===== config.mk =====
export PLATFORM = ihp-sg13g2
export DESIGN_NAME = uart_tx_fifo
export DESIGN_NICKNAME = d
export VERILOG_FILES = /design/src/rtl/uart_tx_fifo.sv
export SDC_FILE = /design/constraint.sdc
export NUM_CORES = 1
export LEC_CHECK = 0
export ABC_AREA = 1
export BUFFER_PORTS_ARGS = -buffer_cell sg13g2_buf_2
export CORE_UTILIZATION = 40
export CTS_BUF_LIST = sg13g2_buf_8
export CTS_CLUSTER_DIAMETER = 200
export CTS_CLUSTER_SIZE = 8
export DETAILED_ROUTE_END_ITERATION = 8
export MAX_ROUTING_LAYER = Metal4
export SYNTH_ARGS = -nofsm -noshare
export SYNTH_HDL_FRONTEND = slang
export SYNTH_SLANG_ARGS = --single-unit

===== constraint.sdc =====
create_clock -name clk -period 1.3 [get_ports clk]
set_input_delay 0.26 -clock clk [delete_from_list [all_inputs] [get_ports clk]]
set_output_delay 0.26 -clock clk [all_outputs]
set_load 0.01 [all_outputs]

===== src/rtl/uart_tx_fifo.sv =====
// uart_tx_fifo: buffered 8N1 UART transmitter (line-compatible with buart).
//
// A circular byte FIFO decouples the writer from the bit-rate serialiser.
// Frames are LSB first: start (0), 8 data bits, optional even parity, stop (1).
// Queued bytes go out back to back with no idle gap between frames.
//
// Optional feature macro: UART_TX_PARITY_EN
//   defined   -> even-parity slot between data and stop (11-bit frame)
//   undefined -> plain 8N1, 10-bit frame (default build)
//
// Parameters:
//   CLKS_PER_BIT  clock cycles per UART bit (2..65535)
//   FIFO_DEPTH    FIFO entries, power of two (2..256)
// Ports:
//   clk      single clock, rising edge
//   resetq   asynchronous active-low reset
//   wr       write strobe; byte accepted when wr && !full
//   tx_data  byte sampled with wr
//   tx       serial output, idles high
//   full     FIFO holds FIFO_DEPTH bytes
//   empty    FIFO holds no bytes
//   busy     frame on the line or FIFO non-empty
//   level    FIFO occupancy
module uart_tx_fifo #(
    parameter int unsigned CLKS_PER_BIT = 434,
    parameter int unsigned FIFO_DEPTH   = 16
) (
    input  logic                          clk,
    input  logic                          resetq,
    input  logic                          wr,
    input  logic [7:0]                    tx_data,
    output logic                          tx,
    output logic                          full,
    output logic                          empty,
    output logic                          busy,
    output logic [$clog2(FIFO_DEPTH):0]   level
);

    localparam int unsigned PTR_W  = $clog2(FIFO_DEPTH);
    localparam int unsigned CNT_W  = PTR_W + 1;
    localparam int unsigned BAUD_W = $clog2(CLKS_PER_BIT);

    localparam logic [BAUD_W-1:0] BAUD_LAST = BAUD_W'(CLKS_PER_BIT - 1);
    localparam logic [CNT_W-1:0]  CNT_FULL  = CNT_W'(FIFO_DEPTH);

    localparam logic [2:0] S_IDLE   = 3'd0;
    localparam logic [2:0] S_START  = 3'd1;
    localparam logic [2:0] S_DATA   = 3'd2;
    localparam logic [2:0] S_STOP   = 3'd3;
`ifdef UART_TX_PARITY_EN
    localparam logic [2:0] S_PARITY = 3'd4;
`endif

    // FIFO storage and bookkeeping
    logic [7:0]        r_mem [FIFO_DEPTH];
    logic [PTR_W-1:0]  r_wptr;
    logic [PTR_W-1:0]  r_rptr;
    logic [CNT_W-1:0]  r_count;
    logic [CNT_W-1:0]  w_count_nxt;
    logic              r_full;
    logic              r_empty;
    logic              r_busy;
    logic              w_push;
    logic              w_pop;
    logic [7:0]        w_head;

    // Serialiser state
    logic [2:0]        r_state;
    logic [2:0]        w_state_nxt;
    logic [BAUD_W-1:0] r_baud;
    logic [BAUD_W-1:0] w_baud_nxt;
    logic [2:0]        r_bit_idx;
    logic [2:0]        w_bit_idx_nxt;
    logic [7:0]        r_shift;
    logic [7:0]        w_shift_nxt;
    logic              r_tx;
    logic              w_tx_nxt;
    logic              w_bit_end;
`ifdef UART_TX_PARITY_EN
    logic              r_parity;
    logic              w_parity_nxt;
`endif

    assign w_push    = wr & ~r_full;
    assign w_head    = r_mem[r_rptr];
    assign w_bit_end = (r_baud == BAUD_LAST);

    // Next-state, shift and line value; tx is registered from w_tx_nxt
    always_comb begin
        w_state_nxt   = r_state;
        w_baud_nxt    = w_bit_end ? '0 : r_baud + BAUD_W'(1);
        w_bit_idx_nxt = r_bit_idx;
        w_shift_nxt   = r_shift;
        w_tx_nxt      = r_tx;
        w_pop         = 1'b0;
`ifdef UART_TX_PARITY_EN
        w_parity_nxt  = r_parity;
`endif
        case (r_state)
            S_IDLE: begin
                w_baud_nxt = '0;
                w_tx_nxt   = 1'b1;
                if (!r_empty) begin
                    w_pop       = 1'b1;
                    w_shift_nxt = w_head;
`ifdef UART_TX_PARITY_EN
                    w_parity_nxt = ^w_head;
`endif
                    w_state_nxt = S_START;
                    w_tx_nxt    = 1'b0;
                end
            end
            S_START: begin
                if (w_bit_end) begin
                    w_state_nxt   = S_DATA;
                    w_bit_idx_nxt = 3'd0;
                    w_tx_nxt      = r_shift[0];
                end
            end
            S_DATA: begin
                if (w_bit_end) begin
                    if (r_bit_idx == 3'd7) begin
`ifdef UART_TX_PARITY_EN
                        w_state_nxt = S_PARITY;
                        w_tx_nxt    = r_parity;
`else
                        w_state_nxt = S_STOP;
                        w_tx_nxt    = 1'b1;
`endif
                    end else begin
                        w_shift_nxt   = r_shift >> 1;
                        w_bit_idx_nxt = r_bit_idx + 3'd1;
                        w_tx_nxt      = r_shift[1];
                    end
                end
            end
`ifdef UART_TX_PARITY_EN
            S_PARITY: begin
                if (w_bit_end) begin
                    w_state_nxt = S_STOP;
                    w_tx_nxt    = 1'b1;
                end
            end
`endif
            S_STOP: begin
                if (w_bit_end) begin
                    // Chain straight into the next start bit when data is waiting
                    if (!r_empty) begin
                        w_pop       = 1'b1;
                        w_shift_nxt = w_head;
`ifdef UART_TX_PARITY_EN
                        w_parity_nxt = ^w_head;
`endif
                        w_state_nxt = S_START;
                        w_tx_nxt    = 1'b0;
                    end else begin
                        w_state_nxt = S_IDLE;
                        w_tx_nxt    = 1'b1;
                    end
                end
            end
            default: begin
                w_state_nxt = S_IDLE;
                w_baud_nxt  = '0;
                w_tx_nxt    = 1'b1;
            end
        endcase
    end

    // Occupancy: simultaneous push and pop cancel out
    always_comb begin
        w_count_nxt = r_count;
        case ({w_push, w_pop})
            2'b10:   w_count_nxt = r_count + CNT_W'(1);
            2'b01:   w_count_nxt = r_count - CNT_W'(1);
            default: w_count_nxt = r_count;
        endcase
    end

    // FIFO storage; contents are don't-care after reset since pointers clear
    always_ff @(posedge clk) begin
        if (w_push) begin
            r_mem[r_wptr] <= tx_data;
        end
    end

    // State, pointers and registered flags
    always_ff @(posedge clk or negedge resetq) begin
        if (!resetq) begin
            r_state   <= S_IDLE;
            r_baud    <= '0;
            r_bit_idx <= '0;
            r_shift   <= '0;
            r_tx      <= 1'b1;
            r_wptr    <= '0;
            r_rptr    <= '0;
            r_count   <= '0;
            r_full    <= 1'b0;
            r_empty   <= 1'b1;
            r_busy    <= 1'b0;
`ifdef UART_TX_PARITY_EN
            r_parity  <= 1'b0;
`endif
        end else begin
            r_state   <= w_state_nxt;
            r_baud    <= w_baud_nxt;
            r_bit_idx <= w_bit_idx_nxt;
            r_shift   <= w_shift_nxt;
            r_tx      <= w_tx_nxt;
            r_count   <= w_count_nxt;
            r_full    <= (w_count_nxt == CNT_FULL);
            r_empty   <= (w_count_nxt == '0);
            r_busy    <= (w_state_nxt != S_IDLE) | (w_count_nxt != '0);
`ifdef UART_TX_PARITY_EN
            r_parity  <= w_parity_nxt;
`endif
            if (w_push) begin
                r_wptr <= r_wptr + PTR_W'(1);
            end
            if (w_pop) begin
                r_rptr <= r_rptr + PTR_W'(1);
            end
        end
    end

    assign tx    = r_tx;
    assign full  = r_full;
    assign empty = r_empty;
    assign busy  = r_busy;
    assign level = r_count;

endmodule


Yosys cells after proc, flatten, opt, wreduce, memory -nomap -nowiden
Memories as Yosys holds them, arrays and structs flattened.
Index checks and enable logic that the tools add are counted.
{"block": "op_classes", "n_addsub": 6, "multipliers": 0, "n_div": 0, "n_lt_le_gt_ge": 0, "n_eq_ne": 12, "shifts": 0, "mux": 30, "n_bitwise": 3, "n_reduce_logical": 10}
{"operator": "$mux 8", "count": 4}
{"operator": "$mux 3", "count": 8}
{"operator": "$pmux 8 s3", "count": 1}
{"operator": "$mux 9", "count": 2}
{"operator": "$pmux 3 s4", "count": 1}
{"operator": "$mux 1", "count": 10}
{"operator": "$pmux 5 s2", "count": 1}
{"operator": "$add 9x1->9 const B", "count": 1}
{"operator": "$eq 9x9->1 const B", "count": 1}
{"operator": "$add 4x1->4 const B", "count": 2}
{"operator": "$ne 2x2->1 const B", "count": 4}
{"operator": "$reduce_and 4->1", "count": 2}
{"operator": "$eq 3x2->1 const B", "count": 2}
{"operator": "$pmux 3 s2", "count": 1}
{"operator": "$reduce_bool 3->1", "count": 2}
{"operator": "$add 5x1->5 const B", "count": 1}
{"operator": "$eq 5x5->1 const B", "count": 1}
{"operator": "$logic_not 5->1", "count": 1}
{"operator": "$reduce_bool 5->1", "count": 1}
{"operator": "$sub 5x1->5 const B", "count": 1}
{"operator": "$pmux 1 s4", "count": 1}
{"operator": "$add 3x1->3 const B", "count": 1}
{"operator": "$eq 3x1->1 const B", "count": 1}
{"operator": "$eq 3x3->1 const B", "count": 1}
{"operator": "other kinds (10)", "count": 10}
{"block": "word_totals", "ff_bits": 40, "latch_bits": 0, "ram_bits": 128, "mem_bits_ro": 0, "in_bits": 11, "output_inout_bits": 9, "elab_cells": 73, "memories": 1}
{"memory": "r_mem", "words": 16, "width": 8, "rd": 1, "rd_ports_with_merged_regs": 0, "write_ports": 1, "line": "55", "text": "logic [7:0] r_mem [FIFO_DEPTH];"}

Depth between registers and ports, before layout
{"block": "logic_depth", "depth_word": 7, "mapped_depth": 15, "mapped_depth_nobuf": 13}

Worst setup path before layout
OpenSTA, ideal clock, no wires.
{"block": "synth_timing", "kind": "register -> register", "from": "register r_baud[3]", "to": "register r_full, in the netlist full", "setup_time_ns": 0.117, "arrival_ns": 1.251, "required_time_ns": 1.183, "setup_slack_ns": -0.068, "path_stages_with_launch": 14, "path_buffers": 2, "period_less_slack_ns": 1.368, "path_cell_list": "dfrbpq_1 > inv_4 > nand2_2 > nor2_2 > nand3_1 > buf_4 > nand2_2 > buf_8 > nand4_1 > nor3_2 > nor2_1 > xnor2_1 > nor3_2 > and2_1"}
{"block": "synth_via", "elab_chain_len": 6, "word_cells_on_any_way": 7, "cone_classes": "4 x eq/ne; 3 x mux"}
{"element": "start, declared", "line": "70", "text": "logic [BAUD_W-1:0] r_baud;"}
{"element": "start signal, assigned", "line": "206", "text": "r_baud <= w_baud_nxt;"}
{"element": "$eq 9x9->1 (*)", "line": "86", "text": "assign w_bit_end = (r_baud == BAUD_LAST);"}
{"element": "$mux 1 (*)", "line": "146", "text": "if (w_bit_end) begin"}
{"element": "$pmux 1 s2 (*)", "line": "99", "text": "case (r_state)"}
{"element": "$eq 2x1->1 / $eq 2x2->1 (equally long branches)", "line": "173", "text": "case ({w_push, w_pop})"}
{"element": "$pmux 5 s2 (*)", "line": "173"}
{"element": "named net w_count_nxt[3]", "line": "59", "text": "logic [CNT_W-1:0] w_count_nxt;"}
{"element": "$eq 5x5->1 (*)", "line": "211", "text": "r_full <= (w_count_nxt == CNT_FULL);"}
{"element": "end signal, assigned", "line": "211"}
{"element": "end, declared", "line": "60", "text": "logic r_full;"}
The timed path passes the listed nets; every way through them passes the cells marked *.
A chain may end at the register's enable or synchronous reset.

Final worst setup path
{"block": "layout_timing", "from": "register r_baud[3]", "to": "register r_full, in the netlist full"}
{"block": "layout_via", "elab_chain_len": 6, "word_cells_on_any_way": 7, "cone_classes": "4 x eq/ne; 3 x mux"}
{"element": "$eq 9x9->1 (*)", "line": "86"}
{"element": "$mux 1 (*)", "line": "146"}
{"element": "$pmux 1 s2 (*)", "line": "99"}
{"element": "$eq 2x1->1 / $eq 2x2->1 (equally long branches)", "line": "173"}
{"element": "$pmux 5 s2 (*)", "line": "173"}
{"element": "$eq 5x5->1 (*)", "line": "211"}
Every way passes the cells marked *; elsewhere a longest branch is shown, timed or not.

==> results.md <==
- Number of diodes: 0
- RePlAce Congestion: 0.579
- Slowest library cell on the worst path: dfrbpq_2
- Clock transition at path regs: 0.03 ns
- Switching share of power: 0.213
- Reg-to-reg startpoint: r_baud[3]$_DFF_PN0_
- GR Overflow Total: 0
- Status: finished with violations
- I/O pin total: 20
- Final Max Slew Viols: 0
- Critical path depth: 13
- Hold Startpoint: tx_data[3]
- FF-to-FF path depth: 13
- Dpl cells: 1,118
- Max Cap Viol: 0
- Final clock skew: 0.00690 ns
- DRT iter0 DRCs: 302
- FP Rows: 49
- Crit-path cells: inv_4 -> nand2_2 -> nor2_2 -> nand3_1 -> nand2_2 -> buf_1 -> nand2_2 -> nand2_1 -> nand2_1 -> xnor2_1 -> nand3_1 -> nor3_2 -> and2_1
- Pins over their fanout limit: 1
- Comb pwr share: 0.151
- Part of the power in registers: 0.596
- Routed Antenna Nets: 0
- Area of the mapped netlist: 0.0141 mm^2
- CTS Buf Count: 49
- Power per cell area: 968 mW/mm^2
- Slowest cell delay on critical path: 0.19 ns
- Tapcells: 0
- Root Driver: buf_8
- Clock Tree Buf Depth: 3
- DPL Wire Length: 21.6 mm
- Relative max-transition margin: 0.871
- Min setup slack post-route: -0.0609 ns
- WL/cell: 23.9 um
- Warnings, synthesis: 1
- Failing checks: fanout limit, setup timing
- Unrepaired setup endpoints after global routing: true
- Worst R2R End: full$_DFF_PN0_
- Die W: 223 um
- Startpoint types: flop
- Pint: 13.6 mW
- Share of cells above drive strength 1: 0.147
- Avg Cell Area, Syn: 16.2 um^2
- Fmax: 0.735 GHz
- Overall Global Routing Usage: 0.108
- Hold bufs inserted after CTS: 0
- CTS H-tree lvls: 5
- Final hold violation count: 0
- Worst-path maximum fanout: 4
- Seq/Total Area, Yosys: 0.579
- Die Ht: 223 um
- Hold WC Path Type: primary input to flop
- Core area: 0.0348 mm^2
- FILL cells: 2,038
- Worst-Skew Late Latency: 0.31 ns
- Number of global-route vias before repair: 6,969
- Initial antenna violation count: 0
- Die footprint: 0.0497 mm^2
- Crit. Startpoint: r_baud[3]$_DFF_PN0_
- CP top delay family: simple AND/OR/NAND/NOR gates
- Critical Path Sink: full$_DFF_PN0_
- Syn Inst Count: 873
- Final period utilization: 1.05
- Final-stage net count: 1,198
- DRC violations left: 0
- Endpoints failing setup: 6
- Synth Register Bits: 167
- CP required: 1.49 ns
- Post-synth top flop: dfrbpq_1
- DR vias/cell: 5.66
- Peak VDD IR: 28.0 mV
- Starting Density: 0.406
- Via count: 6,764
- Critical path buffers and inverters: 2
- Synth cell types: 31
- Largest net degree at the start of global routing: 17
- NetSw: 3.66 mW
- Clock power frac: 0.252
- First-pass GRT wire length: 44.4 mm
- Flop2flop setup slack: -0.06 ns
- DR pass1 iterations: 5
- Finished Core Util: 0.512
- Leak Pwr: 1150 nW
- Worst-margin pin slew: 0.323 ns
- WP data arrival: 1.55 ns
- Tmin final: 1.36 ns
- Critical Path End Type: flop
- Critical setup path kind: flop to flop
- Crit-path most repeated cell: nand2_2
- Total clock sinks: 167
- Hold WS: 0.162 ns
- I/O Buffers: 19
- Layout area overhead: 26.0%
- Final Instance Count excl. Fillers: 1,194
- WL final: 28.5 mm
- CTS tree: built
==> per-layer routing <==
layer	wire length (um)	track usage
Metal5	0	-
Metal4	815	0
Metal3	13200	0.134
Metal2	14400	0.183
==> metrics by stage <==
step	total power [mW]	worst slack [ns]	setup TNS, ns	area, um^2
global route	18.0	-0.196	-1.60	17800
detailed placement	12.9	-0.107	-3.37	16300
finish	17.2	-0.0609	-0.265	17800
global placement	12.7	-0.0555	-0.935	16300
floorplan	11.9	-0.0438	-0.0728	15100
CTS	17.3	-0.0404	-0.0938	17600
==> how the worst min path moves through the flow <==
| stage | cells past startpoint | to |
|---|---|---|
| floorplan | 2 | r_bit_idx[2]$_DFFE_PN0P_ |
| global placement | 2 | r_mem[8][5]$_DFFE_PP_ |
| detailed placement | 2 | r_bit_idx[2]$_DFFE_PN0P_ |
| CTS | 3 | r_mem[13][3]$_DFFE_PP_ |
| global route | 3 | r_mem[8][2]$_DFFE_PP_ |
| finish | 3 | r_mem[13][3]$_DFFE_PP_ |
==> registers in the layout, summed over array words and instances (netlist names) <==
signal     cells
r_mem        128
r_baud         9
r_shift        8
level          5
r_rptr         4
r_wptr         4
r_bit_idx      3
r_state        2
busy           1
empty          1
full           1
tx             1
==> what timing repair did <==
action                                  4_1_cts  5_1_grt
setup buffers                                14       12
gates resized for setup                       5       27
endpoints found under the setup margin        6       37
pin swaps                                     5       14
==> cell usage after synthesis, types with 5 or more instances <==
cell	count	area, um^2
nand3_1	70	635
nand2b_1	58	526
inv_1	49	267
a22oi_1	22	239
nand2_2	5	54.4
nor3_1	14	127
nand2_1	184	1340
buf_1	48	348
xnor2_1	8	116
nor2_1	34	247
a21oi_1	32	290
dfrbpq_1	167	8180
o21ai_1	149	1350
==> layout make-up <==
cell class / count / area [um^2] / share of cell area
clock buffers: 49 / 1160 / 0.0649
clock inverters: 9 / 49.0 / 0.00275
inverters: 53 / 310 / 0.0174
multi-input cells: 602 / 5320 / 0.299
flip-flops and latches: 167 / 8190 / 0.460
tie cells: 128 / 929 / 0.0522
repair buffers: 186 / 1850 / 0.104
==> kinds of logic after synthesis <==
group,count (synthesis),share of synthesized area
buffers and inverters,103,0.0488
XOR/XNOR,9,0.00925
AO/OA/AOI/OAI,207,0.137
other,1,0.000514
multiplexers,2,0.00257
AND/OR/NAND/NOR,384,0.223
flip-flops,167,0.579
==> placed cells by master (no fill, tap or decap), types with 3 or more instances in the layout <==
cell type    n
buf_4       25
nor2_1      29
buf_8       61
dfrbpq_1   160
nand3_1     70
xnor2_1      8
a21oi_1     29
buf_2       47
inv_2        6
o21ai_1    149
nand4_1      3
nand2b_1    58
tiehi      128
nand2_2      9
nand2_1    180
nor2_2       8
inv_1       54
a22oi_1     22
dfrbpq_2     7
nor3_2       5
buf_1      101
nor3_1      12
a21oi_2      3
==> power groups by stage <==
stage / clock network [mW] / logic (mW) / registers (mW)
after floorplan: 0 / 1.80 / 10.1
after global placement: 0 / 2.43 / 10.3
after detailed placement: 0 / 2.53 / 10.3
after CTS: 4.38 / 2.58 / 10.3
after global routing: 4.61 / 2.97 / 10.4
final: 4.35 / 2.61 / 10.3
==> tightest hold or removal path, delay by kind of cell <==
kind | cells | cell delay, ns
compound gates | 1 | 0.07
buf+inv | 2 | 0.11
(Power assumes the default switching activity.)
